### src/rtl/mem_access_stage_pkg.sv
// Shared types and constants for the MEM-stage load/store unit.
// Imported by the format block and the stage top.
package mem_access_stage_pkg;

    localparam logic [2:0] F3_LB  = 3'b000;
    localparam logic [2:0] F3_LH  = 3'b001;
    localparam logic [2:0] F3_LW  = 3'b010;
    localparam logic [2:0] F3_LBU = 3'b100;
    localparam logic [2:0] F3_LHU = 3'b101;
    localparam logic [2:0] F3_SB  = 3'b000;
    localparam logic [2:0] F3_SH  = 3'b001;
    localparam logic [2:0] F3_SW  = 3'b010;

    localparam int unsigned DEFAULT_TIMEOUT = 255;

    typedef enum logic [1:0] {
        ST_IDLE = 2'd0,
        ST_REQ  = 2'd1,
        ST_RSP  = 2'd2,
        ST_DONE = 2'd3
    } lsu_state_e;

endpackage

### src/rtl/mem_access_stage_align.sv
// Size/alignment decode, store lane replication and
// load lane extraction with sign/zero extension.
module lsu_align_format
    import mem_access_stage_pkg::*;
(
    input  logic [2:0]  funct3,
    input  logic [1:0]  offset,
    input  logic [31:0] store_data,
    input  logic [31:0] rdata,
    output logic [3:0]  be,
    output logic [31:0] wdata,
    output logic        misalign,
    output logic [31:0] load_data
);

    logic [31:0] lane;

    // byte enables and alignment; unknown funct3 counts as misaligned
    always_comb begin
        be       = 4'b0000;
        misalign = 1'b1;
        case (funct3)
            F3_LB, F3_LBU: begin
                be       = 4'b0001 << offset;
                misalign = 1'b0;
            end
            F3_LH, F3_LHU: begin
                be       = 4'b0011 << offset;
                misalign = offset[0];
            end
            F3_LW: begin
                be       = 4'b1111;
                misalign = |offset;
            end
            default: begin
                be       = 4'b0000;
                misalign = 1'b1;
            end
        endcase
    end

    // replicate narrow store data across every lane it may land in
    always_comb begin
        wdata = store_data;
        case (funct3)
            F3_SB:   wdata = {4{store_data[7:0]}};
            F3_SH:   wdata = {2{store_data[15:0]}};
            F3_SW:   wdata = store_data;
            default: wdata = store_data;
        endcase
    end

    // shift the addressed lane down, then extend to 32 bits
    always_comb begin
        lane      = rdata >> {offset, 3'b000};
        load_data = rdata;
        case (funct3)
            F3_LB:   load_data = {{24{lane[7]}}, lane[7:0]};
            F3_LBU:  load_data = {24'h0, lane[7:0]};
            F3_LH:   load_data = {{16{lane[15]}}, lane[15:0]};
            F3_LHU:  load_data = {16'h0, lane[15:0]};
            default: load_data = rdata;
        endcase
    end

endmodule

### src/rtl/mem_access_stage.sv
// MEM-stage load/store unit: req/gnt/rvalid bus FSM,
// pipeline stall, timeout fault and formatted load result.
module mem_access_stage
    import mem_access_stage_pkg::*;
#(
    parameter int unsigned TIMEOUT_CYCLES = DEFAULT_TIMEOUT,
    parameter logic [31:0] RESET_ADDR     = 32'h0
) (
    input  logic        clk,
    input  logic        rst,
    input  logic        flush_i,
    input  logic [31:0] mem_addr_i,
    input  logic [31:0] store_data_i,
    input  logic [2:0]  funct3_i,
    input  logic        mem_read_i,
    input  logic        mem_write_i,
    output logic        dmem_req_o,
    output logic        dmem_we_o,
    output logic [31:0] dmem_addr_o,
    output logic [3:0]  dmem_be_o,
    output logic [31:0] dmem_wdata_o,
    input  logic        dmem_gnt_i,
    input  logic        dmem_rvalid_i,
    input  logic [31:0] dmem_rdata_i,
    output logic [31:0] load_data_o,
    output logic        mem_done_o,
    output logic        misalign_o,
    output logic        access_fault_o,
    output logic        stall_o
);

    localparam logic [7:0] TO_LIM = 8'(TIMEOUT_CYCLES);

    lsu_state_e  state_q, state_d;
    logic [7:0]  cnt_q;
    logic [31:0] addr_q;
    logic        we_q;
    logic [3:0]  be_q;
    logic [31:0] wdata_q;
    logic [2:0]  f3_q;
    logic [1:0]  off_q;
    logic [31:0] load_q;
    logic        fault_q;

    logic        idle;
    logic        op;
    logic        start;
    logic        expired;
    logic        capture;
    logic        to_fault;
    logic [2:0]  sel_f3;
    logic [1:0]  sel_off;
    logic [3:0]  fmt_be;
    logic [31:0] fmt_wdata;
    logic        fmt_mis;
    logic [31:0] fmt_load;

    assign idle    = (state_q == ST_IDLE);
    assign op      = mem_read_i | mem_write_i;
    assign sel_f3  = idle ? funct3_i : f3_q;
    assign sel_off = idle ? mem_addr_i[1:0] : off_q;
    assign start   = idle & op & ~fmt_mis & ~flush_i;
    assign expired = (cnt_q + 8'd1) == TO_LIM;

    lsu_align_format u_fmt (
        .funct3     (sel_f3),
        .offset     (sel_off),
        .store_data (store_data_i),
        .rdata      (dmem_rdata_i),
        .be         (fmt_be),
        .wdata      (fmt_wdata),
        .misalign   (fmt_mis),
        .load_data  (fmt_load)
    );

    // next state; grant/response win over a same-cycle timeout
    always_comb begin
        state_d  = state_q;
        capture  = 1'b0;
        to_fault = 1'b0;
        unique case (state_q)
            ST_IDLE: begin
                if (start) state_d = ST_REQ;
            end
            ST_REQ: begin
                if (dmem_gnt_i) begin
                    if (we_q) begin
                        state_d = ST_DONE;
                    end else if (dmem_rvalid_i) begin
                        state_d = ST_DONE;
                        capture = 1'b1;
                    end else begin
                        state_d = ST_RSP;
                    end
                end else if (expired) begin
                    state_d  = ST_DONE;
                    to_fault = 1'b1;
                end
            end
            ST_RSP: begin
                if (dmem_rvalid_i) begin
                    state_d = ST_DONE;
                    capture = 1'b1;
                end else if (expired) begin
                    state_d  = ST_DONE;
                    to_fault = 1'b1;
                end
            end
            ST_DONE: state_d = ST_IDLE;
            default: state_d = ST_IDLE;
        endcase
    end

    // state, request fields, timeout counter and load result
    always_ff @(posedge clk or posedge rst) begin
        if (rst) begin
            state_q <= ST_IDLE;
            cnt_q   <= 8'd0;
            addr_q  <= RESET_ADDR;
            we_q    <= 1'b0;
            be_q    <= 4'b0000;
            wdata_q <= 32'h0;
            f3_q    <= 3'b000;
            off_q   <= 2'b00;
            load_q  <= 32'h0;
            fault_q <= 1'b0;
        end else begin
            state_q <= state_d;
            fault_q <= to_fault;
            if (start) begin
                cnt_q   <= 8'd0;
                addr_q  <= {mem_addr_i[31:2], 2'b00};
                we_q    <= mem_write_i;
                be_q    <= fmt_be;
                wdata_q <= fmt_wdata;
                f3_q    <= funct3_i;
                off_q   <= mem_addr_i[1:0];
            end else if (state_q == ST_REQ || state_q == ST_RSP) begin
                cnt_q <= cnt_q + 8'd1;
            end
            if (capture) begin
                load_q <= fmt_load;
            end else if (to_fault) begin
                load_q <= 32'h0;
            end
        end
    end

    assign dmem_req_o     = (state_q == ST_REQ);
    assign dmem_we_o      = dmem_req_o & we_q;
    assign dmem_addr_o    = idle ? RESET_ADDR : addr_q;
    assign dmem_be_o      = dmem_req_o ? be_q : 4'b0000;
    assign dmem_wdata_o   = dmem_req_o ? wdata_q : 32'h0;
    assign load_data_o    = load_q;
    assign mem_done_o     = (state_q == ST_DONE);
    assign access_fault_o = mem_done_o & fault_q;
    assign misalign_o     = idle & op & fmt_mis & ~flush_i;
    assign stall_o        = start | (state_q == ST_REQ)
                          | (state_q == ST_RSP);

endmodule

### config.mk
export PLATFORM = asap7
export DESIGN_NAME = mem_access_stage
export DESIGN_NICKNAME = d
export VERILOG_FILES = /design/src/rtl/mem_access_stage_pkg.sv /design/src/rtl/mem_access_stage_align.sv /design/src/rtl/mem_access_stage.sv
export SDC_FILE = /design/constraint.sdc
export NUM_CORES = 1
export LEC_CHECK = 0
export ABC_AREA = 1
export BUFFER_PORTS_ARGS = -buffer_cell BUFx2_ASAP7_75t_R
export CORE_MARGIN = 0.5
export CORE_UTILIZATION = 50
export CORNER = WC
export DETAILED_ROUTE_END_ITERATION = 7
export HOLD_SLACK_MARGIN = 2.0
export PLACE_DENSITY = 0.76
export SLEW_MARGIN = 10
export SYNTH_ARGS = -nofsm -noshare
export SYNTH_HDL_FRONTEND = slang
export SYNTH_SLANG_ARGS = --single-unit
### constraint.sdc
# times in ps, capacitances in fF
create_clock -name clk -period 1160 [get_ports clk]
set_input_delay 58 -clock clk [delete_from_list [all_inputs] [get_ports clk]]
set_output_delay 58 -clock clk [all_outputs]
set_load 2 [all_outputs]
Word-level counts from Yosys, hierarchy flattened
Cells that the tools add are included.

cells by class
  shifts and indexed selects = 3
  equality and inequality tests = 9
  $add $sub $neg = 1
  bitwise gates (word level) = 12
  reductions and logical operators = 8
  multiplexer cells = 28

operator list
  kind                   count
  $mux W32               4
  $pmux W32 S4           1
  $pmux W32 S2           1
  $shr A32 B5 Y16        1
  $mux W8                2
  $pmux W4 S3            1
  $mux W2                5
  $add A8 B1 Y8 const B  1
  $eq A8 B8 Y1 const B   1
  $mux W1                8
  $pmux W2 S4            1
  $and A1 B1 Y1          7
  $eq A3 B3 Y1 const B   2
  $reduce_or A2 Y1       3
  $eq A2 B2 Y1 const B   2
  $mux W4                1
  $pmux W1 S2            2
  $reduce_bool A2 Y1     2
  $shl A1 B2 Y4 const A  1
  $shl A2 B2 Y4 const A  1
  $eq A3 B1 Y1 const B   1
  $eq A3 B2 Y1 const B   1
  $logic_not A3 Y1       1
  $mux W3                1
  7 further kinds        10

word-level totals
  input port bits = 106
  output and inout port bits = 106
  register bits = 115
  word-level logic and storage cells = 71

Longest topological paths before layout
Gate-level depths: netlist of the first run.

  depth after elaboration = 10
  gate-level depth with buffers = 12
  mapped depth without buffers = 9

Hierarchy
A second synthesis of the first run with hierarchy kept.

second synthesis, totals
  cells, all modules = 778
  area, all modules = 104.961 sq um

by module, submodules not included
  module            cells an instance  instances  seq. area each (sq um)  area an instance (sq um)
  mem_access_stage  545                1          43.594                  81.196
  lsu_align_format  233                1          0.000                   23.765

Worst setup path after synthesis of the first run
OpenSTA, ideal clock, no wires.

  path type = flip-flop to flip-flop
  from = reg state_q[1]
  to = reg load_q[22] (netlist: load_data_o[22])
  buffers on the path = 4
  path slack = 647.1 ps
  clock period less this slack = 512.9 ps
  required time = 1120.9 ps
  arrival = 473.7 ps
  cell stages (with the launch flop) = 12
  setup time = 39.1 ps
  cells stage by stage = DFFASRHQNx1 BUFx3 BUFx6f INVx1 NAND2x1 AND2x2 INVx1 NAND3x1 BUFx4f BUFx4f NAND3x1 OAI21x1

on the way
  cells in the longest elaborated chain, start to end = 5
  elaborated cells between the ends (all ways) = 15
  classes of those cells = 5 x eq/ne; 1 x shift; 6 x mux; 3 x reduce/logical

RTL lines
  item                                           line                                            text
  start, declared                                mem_access_stage.sv:34                          lsu_state_e state_q, state_d;
  start signal, assigned                         mem_access_stage.sv:128                         state_q <= state_d;
  $logic_not A2 Y1                               mem_access_stage.sv:58                          assign idle = (state_q == ST_IDLE);
  $mux W2 or $mux W3 (tied branches)             mem_access_stage.sv:61, mem_access_stage.sv:60
  $shr A32 B5 Y16, or another cell as far along  mem_access_stage_align.sv:55                    lane = rdata >> {offset, 3'b000};
  $pmux W32 S4                                   mem_access_stage_align.sv:57                    case (funct3)
  $mux W32                                       mem_access_stage.sv:141                         if (capture) begin
  end signal, assigned                           mem_access_stage.sv:142                         load_q <= fmt_load;
  end, declared                                  mem_access_stage.sv:42                          logic [31:0] load_q;

Parallel ways exist; a longest one is shown, timed or not.
A chain may end at the register's enable or synchronous reset.

Final worst setup path of the first run
  from = reg state_q[0]
  to = out misalign_o

on the way
  cells in the longest elaborated chain, start to end = 7
  elaborated cells between the ends (all ways) = 15
  classes of those cells = 4 x eq/ne; 3 x mux; 3 x bitwise; 5 x reduce/logical

RTL lines
  item                                        line                          text
  $logic_not A2 Y1 (*)                        mem_access_stage.sv:58
  $mux W3                                     mem_access_stage.sv:60        assign sel_f3 = idle ? funct3_i : f3_q;
  $eq A3 B1 Y1, or another cell as far along  mem_access_stage_align.sv:22  case (funct3)
  $reduce_or A2 Y1                            mem_access_stage_align.sv:22
  $pmux W1 S3                                 mem_access_stage_align.sv:22
  $and A1 B1 Y1 (*) (2 in series)             mem_access_stage.sv:157       assign misalign_o = idle & op & fmt_mis & ~flush_i;
  end, declared                               mem_access_stage.sv:27        output logic misalign_o,

Every way passes the cells marked *; elsewhere a longest branch is shown, timed or not.

==> results of run 1 <==
[state kept, by name, summed over array words and instances (netlist names)]
signal / flops
wdata_q: 32
we_q: 1
state_q: 2
load_data_o: 32
addr_q: 30
fault_q: 1
f3_q: 3
cnt_q: 8
off_q: 2
be_q: 4
[metal layers]
layer  GRT usage (%)  wire length (um)  vias to the layer above
M5              2.59                71                        0
M7                 0                 0                        -
M2              28.4               918                     4902
M1                 -                 -                     3527
M4              4.65               335                      114
M3              24.1              1280                      685
M6                 0                 0                        0
[cells in the final DEF, fill, tap and decap left out, drive strengths merged]
cell / n
OR2: 1
AND3: 12
OR3: 13
OAI21: 137
AND2: 5
OA21: 17
TIELO: 2
NOR3: 25
DFFASRHQN: 115
NAND2: 112
XOR2: 4
OR4: 2
AO21: 41
BUF: 386
NAND3: 40
OAI22: 1
AOI21: 40
TIEHI: 115
NOR2: 135
INV: 111
[stage by stage]
step | hold slack [ps] | cells | area, um^2
6_report | 5.92 | 1426 | 150
5_1_grt | 2.20 | 1426 | 150
4_1_cts | 2.12 | 1410 | 149
3_5_place_dp | 85.1 | 1255 | 135
3_3_place_gp | 84.8 | 1255 | 135
2_1_floorplan | 66.7 | 979 | 121
[area by class of cell]
cell class	instances	area (um^2)
Multi-Input combinational cell	585	62.1
Clock buffer	22	4.30
Tie cell	117	5.12
Timing Repair Buffer	364	26.8
Fill cell	1190	78.1
Sequential cell	115	43.6
Clock inverter	10	0.860
Inverter	101	4.49
Tap cell	112	3.27
[logic make-up after synthesis]
logic type,Yosys count,share of synthesized area (%)
AND/OR/NAND/NOR,345,30.6
flip-flops,115,37.7
AO/OA/AOI/OAI,236,22.6
buffers and inverters,162,8.44
other,2,0.0757
XOR/XNOR,4,0.555
[worst max-delay path: stages (launching register included)]
cell	delay, ps
DFFASRHQNx1	145
BUFx2	83
AOI21x1	35
INVx1	39
NAND2x2	122
NOR2x2	86
NAND2x1	35
AOI21x1	23
BUFx2	93
NOR2x1	32
BUFx2	41
[worst paths after layout]
path                       depth (start not counted)              from             end
hold / removal                                     5  dmem_rdata_i[18]  load_data_o[2]
max in group asynchronous                          4               rst  load_data_o[7]
hold reg to reg                                    1        wdata_q[4]      wdata_q[4]
setup / recovery                                  10        state_q[0]      misalign_o
min in group asynchronous                          3               rst      addr_q[20]
setup reg to reg                                  10        state_q[1]       addr_q[7]
[report_power, final]
part | switching (mW) | internal [mW] | leakage, nW
Combinational | 0.260 | 0.165 | 1110
Clock | 0.0411 | 0.0632 | 102
Sequential | 0.0324 | 0.153 | 258
==> impl_metrics.csv, run 1 <==
group,metric,value,unit
detailed_routing,vias,9228,
sta,worst_slew_pin_slew,269,ps
place,io_buffer_count,209,
sta,fmax,1.07,GHz
clocking,clockRootBuffer,"BUFx4",
clocking,cts_sinks,115,
logic_synthesis,postSynthAreaPerCell,0.134,um^2
cells_and_area,utilization,65.8,%
die,dieArea,262,um^2
sta,finalMaxSlewViolations,0,
power,peakVddDrop,0.00222,V
logic_synthesis,yosys_warnings,1,
place,dp_hpwl,1.81,mm
setup_path,crit_type,"reg2out",
setup_path,cp-start-kind,"register",
detailed_routing,drtPass1Iterations,3,
logic_synthesis,synth_area_leader_cell,"DFFASRHQNx1",
logic_synthesis,synth_top_area_share,37.7,%
sta,period_share,80.4,%
setup_path,cp.required,1102,ps
clocking,insertion_delay,122,ps
detailed_routing,drt-initial-drc-count,195,
status,status,"finished clean",
clocking,post-cts-setup-buffers,0,
clocking,cts_tree,"built",
detailed_routing,drt-total-wl,2.61,mm
sta,finalSetupViolCount,0,
sta,rsz0062_at_grt,"no",
grt,grt_pass1_wl,4.15,mm
place,place_ws,328,ps
detailed_routing,wl_per_cell,1.83,um
sta,fin_crit,933,ps
power,power_per_cell_area,4760,nW/um^2
setup_path,cp-end-kind,"output port",
cells_and_area,antenna_cells,0,
sta,skew,7.31,ps
die,coreArea,229,um^2
detailed_routing,postRouteAntennaNets,0,
die,dieWidth,16.2,um
die,rows,56,
cells_and_area,nets,1407,
power,power,716,uW
logic_synthesis,seq_area_frac_synth,37.7,%
grt,grt_max_degree,68,
logic_synthesis,ys_seq_elements,115,
worst_hold_path,min_path_type,"in2reg",
logic_synthesis,synth.distinct_cells,26,
grt,grt_pass1_vias,8594,
clocking,cts_made_buffers,17,
logic_synthesis,synth.most_common_cell,"OAI21x1",
logic_synthesis,postSynth.asyncResetShare,100,%
logic_synthesis,synth_area,116,um^2
setup_path,rrSetupSlack,318,ps
logic_synthesis,synth.area.top_cells,"DFFASRHQNx1 38%, OAI21x1 14%, NOR2x1 10%",
cells_and_area,syn2layout_area_growth,30.2,%
detailed_routing,drcViolationCount,0,
grt,grt-ovfl-total,0,
clocking,cts_resized,0,
sta,fin_ws,227,ps
logic_synthesis,synthTopCellsByCount,"137 x OAI21x1, 134 x NOR2x1, 115 x DFFASRHQNx1",
sta,slew_headroom,15.8,%
clocking,clk_pin_slew,21,ps
clocking,cts_hold_buf,123,
power,leakagePower,1470,nW
die,pin_count,212,
cells_and_area,layout-drive-gt1-share,33.0,%
grt,track_usage,12.2,%
sta,final_hold_viol_count,0,
logic_synthesis,synthCells,864,
clocking,cts_buffer_depth,2,
setup_path,worstPathMaxFanout,31,
detailed_routing,viasPerCell,6.47,
clocking,htreeDepth,4,
die,die_y,16.2,um
setup_path,critPathArrivalTime,875,ps
sta,finalSetupTns,0,ps
logic_synthesis,synth_flop_cell,"DFFASRHQNx1",
place,gp_congestion,0.562,
job,drv_cap,0,
die,start_util,50.5,%
(Power assumes the default switching activity.)
==> inputs of run 2 (changes only) <==
--- a/config.mk
+++ b/config.mk
@@ -5,14 +5,14 @@
 export SDC_FILE = /design/constraint.sdc
 export NUM_CORES = 1
 export LEC_CHECK = 0
-export ABC_AREA = 1
+export ABC_AREA = 0
 export BUFFER_PORTS_ARGS = -buffer_cell BUFx2_ASAP7_75t_R
 export CORE_MARGIN = 0.5
 export CORE_UTILIZATION = 50
 export CORNER = WC
 export DETAILED_ROUTE_END_ITERATION = 7
 export HOLD_SLACK_MARGIN = 2.0
-export PLACE_DENSITY = 0.76
+export PLACE_DENSITY = 0.77
 export SLEW_MARGIN = 10
 export SYNTH_ARGS = -nofsm -noshare
 export SYNTH_HDL_FRONTEND = slang
==> constraint.sdc (replaced) <==
# times in ps, capacitances in fF
create_clock -name clk -period 960 [get_ports clk]
set_input_delay 48 -clock clk [delete_from_list [all_inputs] [get_ports clk]]
set_output_delay 48 -clock clk [all_outputs]
set_load 2 [all_outputs]
==> impl_metrics.csv, run 2 <==
group,metric,value,unit
cells_and_area,syn2layout_area_growth,36.5,%
setup_path,critical-path-top-delay-family,"simple AND/OR/NAND/NOR gates",
sta,period_share,84.2,%
logic_synthesis,synthCells,675,
setup_path,rrSetupSlack,175,ps
cells_and_area,layout-drive-gt1-share,47.6,%
setup_path,cp-end-kind,"output port",
die,pin_count,212,
worst_hold_path,min_path_type,"in2reg",
die,rows,51,
clocking,cts_made_buffers,17,
logic_synthesis,postSynth.asyncResetShare,100,%
clocking,cts_tree,"built",
grt,grt_max_degree,69,
detailed_routing,drt-total-wl,2.40,mm
die,die_y,14.9,um
clocking,clockRootBuffer,"BUFx4",
cells_and_area,nets,1241,
setup_path,worstPathMaxFanout,32,
sta,final_hold_viol_count,0,
logic_synthesis,yosys_warnings,1,
sta,skew,9.51,ps
clocking,clk_pin_slew,24,ps
detailed_routing,drt-initial-drc-count,329,
die,start_util,50.8,%
place,place_ws,190,ps
cells_and_area,antenna_cells,0,
setup_path,crit_path_max_incr_delay,164,ps
cells_and_area,utilization,69.4,%
detailed_routing,vias,8465,
logic_synthesis,synth.distinct_cells,37,
grt,track_usage,12.7,%
logic_synthesis,synth_area,97.2,um^2
logic_synthesis,synth.area.top_cells,"DFFASRHQNx1 45%, NAND2x1 8.3%, OA21x2 8.2%",
grt,grt_pass1_vias,7751,
logic_synthesis,synth.most_common_cell,"DFFASRHQNx1",
sta,finalMaxSlewViolations,0,
place,placed_area,116,um^2
clocking,cts_sinks,115,
job,drv_cap,0,
sta,slew_headroom,25.3,%
detailed_routing,postRouteAntennaNets,0,
sta,worst_slew_pin_slew,239,ps
logic_synthesis,synth_flop_cell,"DFFASRHQNx1",
sta,finalSetupTns,0,ps
setup_path,cp-start-kind,"register",
detailed_routing,drcViolationCount,0,
setup_path,crit_type,"reg2out",
cells_and_area,post-route-cell-area,133,um^2
detailed_routing,drtPass1Iterations,4,
cells_and_area,layout_commonest_cell,"BUFx2",
grt,grt_pass1_wl,3.69,mm
detailed_routing,wl_per_cell,1.92,um
power,leakagePower,1320,nW
place,gp_congestion,0.561,
clocking,htreeDepth,4,
sta,rsz0062_at_grt,"no",
setup_path,worstPathCellList,"NAND2x2 > OR2x2 > AND2x2 > AO221x2 > NAND2x1 > BUFx2",
logic_synthesis,ys_seq_elements,115,
place,io_buffer_count,209,
sta,fmax,1.24,GHz
setup_path,cp.required,912,ps
die,dieWidth,14.9,um
sta,fin_crit,808,ps
setup_path,cp.buffers_inverters,1,
place,dp_hpwl,1.57,mm
die,coreArea,191,um^2
power,peakVddDrop,0.00191,V
logic_synthesis,synthTopCellsByCount,"115 x DFFASRHQNx1, 92 x NAND2x1, 78 x OA21x2",
sta,hold_slack,7.07,ps
logic_synthesis,postSynthAreaPerCell,0.144,um^2
clocking,cts_buffer_depth,2,
logic_synthesis,synth_top_area_share,44.9,%
setup_path,critPathArrivalTime,760,ps
sta,fin_ws,152,ps
logic_synthesis,synth_area_leader_cell,"DFFASRHQNx1",
grt,grt-ovfl-total,0,
power,power_per_cell_area,5750,nW/um^2
cells_and_area,final_cell_mix,"368 x BUFx2, 115 x DFFASRHQNx1, 115 x TIEHIx1",
status,status,"finished clean",
die,dieArea,223,um^2
setup_path,crit_slowest_cell,"AO221x2",
clocking,insertion_delay,125,ps
logic_synthesis,seq_area_frac_synth,44.9,%
detailed_routing,viasPerCell,6.77,
sta,finalSetupViolCount,0,
[run 2: metal layers]
layer  vias up  global-route usage, %  wire length, um
M6           0                      0                1
M7           -                      0                0
M2        4467                   28.4              764
M4         150                   3.94              298
M5           2                   4.22              110
M3         719                   25.8             1220
M1        3127                      -                -
[run 2: kinds of logic after synthesis]
group / share of synthesized area [%]
other: 0.0900
AOI/OAI and AO/OA: 21.3
and+or+nand+nor: 25.1
buffers and inverters: 7.98
DFF: 44.9
xor gates and xnor gates: 0.660
[run 2: path summary, 6_finish.rpt]
kind	startpoint	end	cells past startpoint
min	dmem_rdata_i[30]	load_data_o[30]	3
max reg2reg	state_q[1]	wdata_q[1]	6
max	state_q[1]	stall_o	6
max in group asynchronous	rst	load_data_o[3]	5
min in group asynchronous	rst	addr_q[18]	4
min reg2reg	be_q[1]	be_q[1]	1
[run 2: final cells by class]
class,count,area (um^2)
fill,1003,58.5
multi-input combinational,459,45.7
sequential,115,43.6
timing repair buffer,373,27.4
tie,117,5.12
clock buffer,20,3.92
tap,102,2.97
inverter,52,2.32
clock inverter,12,1.57
[run 2: worst reg2reg max path: cells and delay by family, from the launching register on]
family	cells	stage delay, ps
and+or+nand+nor	3	251
DFF	1	150
AOI/OAI and AO/OA	2	254
buffers and inverters	1	98
[run 2: power breakdown]
group	switching, mW	internal, mW
sequential	0.0415	0.188
clock	0.0521	0.0721
combinational	0.202	0.206
[run 2: per-stage QoR]
step | power (mW) | instances
finish | 0.762 | 1250
floorplan | 0.534 | 790
CTS | 0.757 | 1224
detailed placement | 0.620 | 1059
global placement | 0.617 | 1059
global route | 0.787 | 1250
[run 2: repair_timing]
| action | CTS | global route |
|---|---|---|
| hold endpoints to repair | 130 | 26 |
| gates resized for setup | 0 | 0 |
| setup buffers | 0 | 0 |
| hold buffers | 133 | 26 |
| endpoints found under the setup margin | 0 | 0 |
==> inputs of run 3 (changes only) <==
--- a/config.mk
+++ b/config.mk
@@ -5,14 +5,14 @@
 export SDC_FILE = /design/constraint.sdc
 export NUM_CORES = 1
 export LEC_CHECK = 0
-export ABC_AREA = 0
+export ABC_AREA = 1
 export BUFFER_PORTS_ARGS = -buffer_cell BUFx2_ASAP7_75t_R
 export CORE_MARGIN = 0.5
 export CORE_UTILIZATION = 50
 export CORNER = WC
 export DETAILED_ROUTE_END_ITERATION = 7
 export HOLD_SLACK_MARGIN = 2.0
-export PLACE_DENSITY = 0.77
+export PLACE_DENSITY = 0.79
 export SLEW_MARGIN = 10
 export SYNTH_ARGS = -nofsm -noshare
 export SYNTH_HDL_FRONTEND = slang
==> constraint.sdc (replaced) <==
# times in ps, capacitances in fF
create_clock -name clk -period 690 [get_ports clk]
set_input_delay 34.5 -clock clk [delete_from_list [all_inputs] [get_ports clk]]
set_output_delay 34.5 -clock clk [all_outputs]
set_load 2 [all_outputs]
==> impl_metrics.csv, run 3 (synthesized netlist as in run 1, its figures left out) <==
group,metric,value,unit
status,status,"finished clean",
clocking,cts_made_buffers,17,
clocking,cts_sinks,115,
clocking,insertion_delay,122,ps
clocking,cts_buffer_depth,2,
detailed_routing,drtPass1Iterations,4,
place,dp_hpwl,1.82,mm
grt,use_m2,29.9,%
setup_path,worstReg2RegStart,"state_q[1]",
sta,slew_headroom,22.7,%
die,pin_count,212,
grt,grt_pass1_vias,9268,
die,rows,56,
grt,grt_util_m4,4.64,%
detailed_routing,wl_per_cell,1.83,um
die,coreArea,229,um^2
grt,track_usage,13.1,%
sta,fin_ws,32.2,ps
setup_path,crit_type,"reg2out",
clocking,cts_tree,"built",
setup_path,r2r_end,"addr_q[5]",
setup_path,cp.required,656,ps
setup_path,rrSetupSlack,63,ps
sta,finalSetupViolCount,0,
cells_and_area,syn2layout_area_growth,36.7,%
die,die_y,16.2,um
power,power,1.25,mW
cells_and_area,antenna_cells,0,
place,placed_area,136,um^2
sta,finalMaxSlewViolations,0,
cells_and_area,layout_commonest_cell,"BUFx2",
detailed_routing,vias,9786,
detailed_routing,postRouteAntennaNets,0,
cells_and_area,layout-drive-gt1-share,37.6,%
cells_and_area,nets,1504,
sta,fmax,1.52,GHz
clocking,clockRootBuffer,"BUFx4",
sta,fin_crit,658,ps
sta,skew,7.37,ps
die,dieArea,262,um^2
die,dieWidth,16.2,um
cells_and_area,utilization,69.1,%
sta,final_hold_viol_count,0,
cells_and_area,final_cell_mix,"446 x BUFx2, 137 x OAI21x1, 134 x NOR2x1",
setup_path,crit_path_end,"misalign_o",
setup_path,cp-start-kind,"register",
clocking,htreeDepth,4,
grt,grt-ovfl-total,0,
grt,grt_max_degree,63,
power,power_per_cell_area,7910,nW/um^2
place,gp_congestion,0.577,
power,peakVddDrop,0.00330,V
setup_path,r2r_cells,10,
grt,grt_pass1_wl,4.46,mm
grt,grtUsagem3,26.7,%
setup_path,cp-end-kind,"output port",
detailed_routing,viasPerCell,6.43,
sta,rsz0062_at_grt,"no",
place,place_ws,53.2,ps
cells_and_area,post-route-cell-area,158,um^2
cells_and_area,fillCellCount,1080,
die,start_util,50.5,%
job,drv_cap,0,
sta,finalSetupTns,0,ps
setup_path,worstPathMaxFanout,31,
grt,top_usage_layer,"M2",
detailed_routing,drt-initial-drc-count,115,
sta,period_share,95.3,%
place,io_buffer_count,209,
sta,worst_slew_pin_slew,247,ps
detailed_routing,drt-total-wl,2.78,mm
worst_hold_path,min_path_type,"in2reg",
setup_path,critPathArrivalTime,623,ps
clocking,clk_pin_slew,22,ps
power,leakagePower,1590,nW
detailed_routing,drcViolationCount,0,
setup_path,setup.worst_path.start,"state_q[0]",
-- run 3: repair_timing --
item                                    CTS  global route
cloned                                    0             0
endpoints found under the setup margin    1             1
hold buffers                            224             0
endpoints found under the hold margin   160             0
pin swaps                                 0             1
setup buffers                             3             4
resized for setup                         1             2
-- run 3: worst min-delay path by stage --
stage                            endpoint  slack (ps)  depth (start not counted)             start
after floorplan                   f3_q[0]          43                          2       funct3_i[0]
after global placement         addr_q[18]          72                          3    mem_addr_i[18]
after detailed placement       addr_q[18]          72                          3    mem_addr_i[18]
after CTS                 load_data_o[13]           2                          5  dmem_rdata_i[13]
after global routing          wdata_q[27]           2                          5  store_data_i[27]
final                     load_data_o[13]           4                          5  dmem_rdata_i[13]
-- run 3: critical path: stages (launching register included) --
cell and delay [ps]:
DFFASRHQNx1 99, BUFx3 50, AOI21x1 30, INVx1 41, NAND2x2 51, NOR2x2 51
NAND2x1 30, AOI21x1 25, BUFx4f 56, NOR2x1 24, BUFx2 37
-- run 3: cell type report --
| class | instances | area [um^2] | area share, % |
|---|---|---|---|
| inverters | 101 | 4.49 | 2.84 |
| flip-flops and latches | 115 | 43.6 | 27.6 |
| repair buffers | 461 | 34.2 | 21.7 |
| multi-input cells | 585 | 62.1 | 39.3 |
| tie cells | 117 | 5.12 | 3.24 |
| clock buffers | 22 | 4.36 | 2.76 |
| well taps | 112 | 3.27 | 2.07 |
| clock inverters | 10 | 0.831 | 0.526 |
-- run 3: power breakdown --
group / total (mW) / switching [mW] / leakage [nW] / internal (mW)
sequential: 0.310 / 0.0532 / 258 / 0.257
combinational: 0.762 / 0.453 / 1230 / 0.308
clock: 0.178 / 0.0700 / 103 / 0.108
-- run 3: routing by layer --
layer | wire length (um) | share of wire (%)
M2 | 952 | 34
M3 | 1400 | 50
M4 | 354 | 13
M5 | 76 | 2.7
M6 | 0 | 0
M7 | 0 | 0
-- run 3: per-stage QoR --
| stage | instances | hold slack, ps |
|---|---|---|
| after detailed placement | 1260 | 72.4 |
| final | 1523 | 3.96 |
| after floorplan | 979 | 43.2 |
| after global placement | 1260 | 71.6 |
| after global routing | 1523 | 2.42 |
| after CTS | 1519 | 2.08 |
